`src/rtl/multiplexador.sv`:
```
// Two-input mux with registered copies of the result and select, plus a saturating count of select changes.
// Latency: out is combinational; out_q, sel_q and sel_changes update one clk edge later.
// Backpressure: none, because the block accepts new inputs on every cycle.
module multiplexador #(
    parameter int WIDTH = 1,
    parameter int CNT_W = 8
) (
    input  logic             clk,
    input  logic             rst,
    input  logic             sel,
    input  logic [WIDTH-1:0] in0,
    input  logic [WIDTH-1:0] in1,
    output logic [WIDTH-1:0] out,
    output logic [WIDTH-1:0] out_q,
    output logic             sel_q,
    output logic [CNT_W-1:0] sel_changes
);

    localparam logic [CNT_W-1:0] CNT_MAX = {CNT_W{1'b1}};
    localparam logic [CNT_W-1:0] CNT_ONE = {{(CNT_W-1){1'b0}}, 1'b1};

    // The ternary merges in0 and in1 bitwise when sel is unknown, so equal inputs still resolve.
    assign out = sel ? in1 : in0;

    always_ff @(posedge clk or posedge rst) begin
        if (rst) begin
            out_q       <= '0;
            sel_q       <= 1'b0;
            sel_changes <= '0;
        end else begin
            out_q <= out;
            sel_q <= sel;
            if ((sel != sel_q) && (sel_changes != CNT_MAX)) begin
                sel_changes <= sel_changes + CNT_ONE;
            end
        end
    end

endmodule

```
`config.mk`:
```
export PLATFORM = ihp-sg13g2
export DESIGN_NAME = multiplexador
export DESIGN_NICKNAME = d
export VERILOG_FILES = /design/src/rtl/multiplexador.sv
export SDC_FILE = /design/constraint.sdc
export NUM_CORES = 1
export LEC_CHECK = 0
export BUFFER_PORTS_ARGS = -buffer_cell sg13g2_buf_4
export CORE_AREA = 20 20 83 86
export DETAILED_ROUTE_END_ITERATION = 16
export DIE_AREA = 0 0 103 106
export GPL_ROUTABILITY_DRIVEN = 0
export PLACE_DENSITY = 0.39
export SLEW_MARGIN = 30
export SYNTH_ARGS = -nofsm -noshare
export SYNTH_HDL_FRONTEND = slang
export SYNTH_SLANG_ARGS = --single-unit
```
`constraint.sdc`:
```
create_clock -name clk -period 1.8 [get_ports clk]
set_input_delay 0.18 -clock clk [delete_from_list [all_inputs] [get_ports clk]]
set_output_delay 0.18 -clock clk [all_outputs]
set_load 0.02 [all_outputs]
```
==> results of run 1 <==
==> flip-flops by register name (all words and copies together) (netlist names) <==
signal       count
out_q            1
sel_changes      8
sel_q            1
==> cell type report <==
cell class              instances  area share (%)
clock buffers                   3            2.48
inverters                       3            1.49
multi-input cells              30            30.8
flip-flops and latches         10            44.7
repair buffers                 16            20.5
==> synth_stat cells, drive strengths merged <==
cell	count	share of area, %
dfrbpq	10	58
a21oi	6	6.5
nand3	5	5.4
nand2b	4	4.3
and4	3	5.2
inv	3	1.9
mux2	3	6.7
and2	2	2.2
xor2	2	3.4
a21o	1	1.5
a221oi	1	1.7
nand4	1	1.3
nor2	1	0.86
nor2b	1	1.1
==> stage by stage <==
step | total power [µW] | hold WS, ps
6_report | 790 | 120
3_3_place_gp | 726 | 289
3_5_place_dp | 723 | 291
4_1_cts | 802 | 113
2_1_floorplan | 587 | 212
5_1_grt | 840 | 109
==> path summary, 6_finish.rpt <==
path / from / to / slack [ps] / cells past startpoint
setup / recovery: sel_q / sel_changes[6] / 750 / 3
hold / removal: sel / sel_q / 120 / 1
setup reg to reg: sel_q / sel_changes[6] / 750 / 3
hold reg to reg: sel_changes[3] / sel_changes[3] / 310 / 1
max in group asynchronous: rst / sel_changes[6] / 1230 / 3
min in group asynchronous: rst / sel_changes[1] / 320 / 2
==> metal layers <==
layer | part of all wire (%) | wire length (µm) | global-route usage [%] | up-vias
Metal5 | 0 | 0 | 0 | -
Metal4 | 0.37 | 6 | 0 | 0
Metal3 | 40 | 651 | 3.06 | 2
Metal1 | - | - | - | 203
Metal2 | 59 | 966 | 6.90 | 148
==> critical path: cells and delay by family (launching register included) <==
| family | cells | cell delay, ps |
|---|---|---|
| flops | 1 | 230 |
| simple gates | 1 | 250 |
| mux | 1 | 160 |
| xor+xnor | 1 | 300 |
==> logic make-up (layout without fill, tap and decap cells) <==
group | count (synthesis) | count (layout) | share of synthesized area, %
and+or+nand+nor | 17 | 17 | 20.2
DFF | 10 | 10 | 58.1
AOI/OAI and AO/OA | 8 | 8 | 9.68
muxes | 3 | 3 | 6.67
buffers and inverters | 3 | 22 | 1.94
xor gates and xnor gates | 2 | 2 | 3.44
==> power by group through the flow <==
stage | Sequential, µW | Combinational (µW) | Clock, µW
after floorplan | 506 | 81.2 | 0
after global placement | 482 | 244 | 0
after detailed placement | 481 | 242 | 0
after CTS | 475 | 244 | 83.7
after global routing | 485 | 265 | 89.9
final | 474 | 237 | 78.4
==> flow_summary.json, run 1 <==
{
  "status": "finished, final reports clean",
  "cts_resized": 0,
  "peakVddDrop_mv": 1.34,
  "synth_seq_cells": 10,
  "period_share_pct": 58.1,
  "finalSetupViolations": 0,
  "cts.sinks": 10,
  "yosysSeqAreaShare_pct": 58.1,
  "final_util_pct": 29.0,
  "route.vias.total": 353,
  "cp_cell_sequence": "xor2_1 > and4_1 > mux2_1",
  "clk_latency_ps": 160,
  "grt_max_degree": 9,
  "crit_type": "reg -> reg",
  "start_util_pct": 22.4,
  "fin_crit_ps": 1050,
  "crit_path_max_incr_delay_ps": 300,
  "track_usage_pct": 2.34,
  "die_w_um": 103,
  "drtIter0Drc": 20,
  "leakage_uw": 0.171,
  "finalMaxSlewViolations": 0,
  "mostFrequentLayoutCell": "buf_4",
  "grt_overflow_total": 0,
  "grt_pass1_wl_mm": 2.71,
  "grt_pass1_vias": 406,
  "switching_power_uw": 221,
  "antenna_cells": 0,
  "ant_nets": 0,
  "layout.nets": 69,
  "cts_tree": "done",
  "clock_path_buffers": 2,
  "post-cts-setup-buffers": 0,
  "netlist_instances": 43,
  "intPower_uw": 569,
  "syn_to_final_growth_pct": 29.9,
  "cts_hold_buf": 0,
  "crit_path_end_kind": "flop",
  "io-pin-count": 16,
  "finalWirelength_mm": 1.62,
  "critPathRequiredTime_ps": 1850,
  "drive_above_1_share_pct": 30.6,
  "seq_power_share_pct": 60.0,
  "p_clk_share_pct": 9.9,
  "rsz0062_at_grt": "no",
  "cts_buffers": 3,
  "design.die.area_um2": 10900,
  "layout_common_cells": "15 x buf_4, 10 x dfrbpq_1, 6 x a21oi_1",
  "seq_area_um2": 490,
  "syn_area_um2": 844,
  "power_density_nw_per_um2": 721,
  "die_h_um": 106,
  "place_ws_ps": 726,
  "fin_area_um2": 1100,
  "syn_nets": 48,
  "fill_cells": 266,
  "tns_ps": 0,
  "num_rows": 16,
  "synth_cell_types": 15,
  "p_comb_share_pct": 30.0,
  "skew_ps": 4.39,
  "placedCellCount": 59,
  "drv_fanout": 0,
  "max_cap_viol_count": 0,
  "hold_class": "in -> reg",
  "netSwitchingFraction_pct": 27.9,
  "dr.pass1.iters": 4,
  "syn_avg_cell_area_um2": 19.6,
  "tapCellCount": 0,
  "io_buffers": 15,
  "wl_per_cell_um": 26.2,
  "yosys_warnings": 1,
  "critPathLaunchType": "flop",
  "drc": 0,
  "slew_headroom_pct": 87.8,
  "root_buffer": "buf_2",
  "antenna_found_initial": 0,
  "worstMarginPinSlew_ps": 307,
  "cpMaxStageDelayCell": "xor2_1",
  "max_freq_ghz": 0.957,
  "cts.clk_slew.worst_paths_ps": 60,
  "final_hold_viol_count": 0,
  "viasPerCell": 5.69,
  "dp_hpwl_mm": 1.28,
  "setup_ws_ps": 755,
  "multi_input_area_um2": 337,
  "core_um2": 3770,
  "dpl_cell_area_um2": 1070,
  "htreeDepth": 1,
  "fin_cells": 62,
  "cp.arrival_ps": 1090,
  "crit_fanout": 8
}
(Power assumes the default switching activity.)
==> inputs of run 2 (changes only) <==
- ABC_AREA: not set -> 1
- PLACE_DENSITY: 0.39 -> 0.41
- clock period: 1.8 -> 0.95 ns (I/O delays scaled with it)
==> flow_summary.json, run 2 <==
{
  "synth_common_cells": "14 x nand3_1, 10 x dfrbpq_1, 10 x nand2_1",
  "largest_registers": "sel_changes (8), out_q (1), sel_q (1)",
  "start_util_pct": 23.4,
  "crit_family": "simple AND/OR/NAND/NOR gates",
  "yosysTopAreaCellShare_pct": 55.4,
  "drc": 0,
  "dr_wl_metal4_um": 8,
  "yosys_warnings": 1,
  "max_freq_ghz": 1.06,
  "fin_area_um2": 1270,
  "finalMaxSlewViolations": 0,
  "routed.top_layer": "Metal4",
  "crit_type": "reg -> reg",
  "grt_pass1_wl_mm": 2.94,
  "syn_avg_cell_area_um2": 16.7,
  "cts.clk_slew.worst_paths_ps": 60,
  "hold_start": "sel",
  "leakage_uw": 0.162,
  "io-pin-count": 16,
  "crit_path_max_incr_delay_ps": 200,
  "route.metal3.wl_um": 916,
  "crit_path_end_kind": "flop",
  "viasPerCell": 5.43,
  "htreeDepth": 1,
  "grt_pass1_vias": 505,
  "metal2_length_um": 962,
  "largest_reg_flops": 8,
  "final_hold_viol_count": 0,
  "syn_area_um2": 884,
  "placedCellCount": 82,
  "finalWirelength_mm": 1.89,
  "tapCellCount": 0,
  "synth_cell_types": 13,
  "wl_per_cell_um": 21.7,
  "antenna_found_initial": 0,
  "worstMarginPinSlew_ps": 188,
  "core_um2": 3770,
  "fin_crit_ps": 948,
  "synthFlopType": "dfrbpq_1",
  "yosysSeqAreaShare_pct": 55.4,
  "slew_headroom_pct": 92.5,
  "drv_fanout": 0,
  "synth_most_common_cell": "nand3_1",
  "rr_startpoint": "sel_changes[2]",
  "yosys-top-cells-area": "dfrbpq_1 55%, nand3_1 14%, nand2_1 8.2%",
  "layout_common_cells": "15 x buf_4, 14 x nand3_1, 13 x buf_1",
  "finalSetupViolations": 0,
  "period_share_pct": 99.8,
  "hold_class": "in -> reg",
  "die_w_um": 103,
  "cpMaxStageDelayCell": "dfrbpq_2",
  "antenna_cells": 0,
  "largest-register": "sel_changes",
  "yosys.area.top_type": "dfrbpq_1",
  "rsz0062_at_grt": "yes",
  "crit_fanout": 4,
  "final_util_pct": 33.6,
  "fin_total_pwr_uw": 1370,
  "cts_tree": "done",
  "cts_buffers": 3,
  "synth_seq_cells": 10,
  "critPathLaunchType": "flop",
  "netlist_instances": 53,
  "io_buffers": 15,
  "skew_ps": 1.81,
  "grt_max_degree": 8,
  "critPathRequiredTime_ps": 1000,
  "layout.nets": 93,
  "root_buffer": "buf_2",
  "peakVddDrop_mv": 6.95,
  "ant_nets": 0,
  "worst-path-buf-inv": 1,
  "grt_overflow_total": 0,
  "design.die.area_um2": 10900,
  "cts.sinks": 10,
  "cp.arrival_ps": 1000,
  "dpl_cell_area_um2": 1210,
  "track_usage_pct": 2.58,
  "fin_cells": 87,
  "drive_above_1_share_pct": 32.2,
  "cp_cell_sequence": "nand3_1 > nor3_2 > nand4_1 > buf_2 > nand3_1 > nand2_1",
  "syn_to_final_growth_pct": 43.3,
  "drtIter0Drc": 24,
  "clk_latency_ps": 160,
  "crit_path_start": "sel_changes[2]",
  "dp_hpwl_mm": 1.47,
  "path_common_cell": "nand3_1",
  "die_h_um": 106,
  "mostFrequentLayoutCell": "buf_4",
  "dr.pass1.iters": 3,
  "hold_ws_ps": 27.9,
  "syn_nets": 58,
  "power_density_nw_per_um2": 1080,
  "clock_path_buffers": 2,
  "status": "finished, final reports clean",
  "max_cap_viol_count": 0,
  "num_rows": 16,
  "route.vias.total": 472
}
==> run 2: changes by cell type after synthesis, moves of 2 or more <==
cell / previous run / this run
a21oi_1: 6 / 3
and4_1: 3 / 0
nand3_1: 5 / 14
and2_1: 2 / 0
nand2b_1: 4 / 1
nand2_1: 0 / 10
inv_1: 3 / 5
==> run 2: logic make-up (layout without fill, tap and decap cells) <==
kind of cell | Yosys count | count (layout) | synth area share, %
AND/OR/NAND/NOR | 29 | 29 | 28.7
multiplexers | 1 | 1 | 2.05
AO/OA/AOI/OAI | 4 | 4 | 4.11
flip-flops | 10 | 10 | 55.4
buffers and inverters | 5 | 39 | 3.08
XOR/XNOR | 4 | 4 | 6.57
==> run 2: where the power goes <==
part           switching (µW)  internal, µW  total (µW)
clock network            90.5          74.6         165
logic                     231           218         449
registers                41.2           712         753
total                     362          1000        1370
==> run 2: layout make-up <==
type	instances	area, µm²
Fill cell	261	2510
Clock buffer	4	34.5
Inverter	5	27.2
Multi-Input combinational cell	38	376
Sequential cell	10	497
Timing Repair Buffer	30	332
==> run 2: timing repair <==
action	4_1_cts	5_1_grt
hold buffers	0	0
gates cloned	0	0
resized for setup	1	4
endpoints found under the setup margin	6	8
setup buffers	0	2
pin swaps	4	3
==> run 2: routing by layer <==
| layer | up-vias | global-route usage (%) |
|---|---|---|
| Metal1 | 254 | - |
| Metal2 | 216 | 5.79 |
| Metal3 | 2 | 4.67 |
| Metal4 | 0 | 0 |
| Metal5 | - | 0 |
==> run 2: worst paths after layout <==
check	end	slack, ps	cells past startpoint
min in group asynchronous	sel_changes[7]	280	2
min reg2reg	sel_changes[4]	330	2
max reg2reg	sel_changes[4]	2	6
max in group asynchronous	sel_changes[5]	520	3
max	sel_changes[4]	2	6
min	sel_q	30	1
==> run 2: stage by stage <==
step                      TNS (ps)  setup slack, ps
after floorplan               -677             -107
after global placement       -3.22            -3.22
after detailed placement      -109            -30.5
after CTS                        0             1.21
after global routing          -423            -79.3
final                            0             2.32
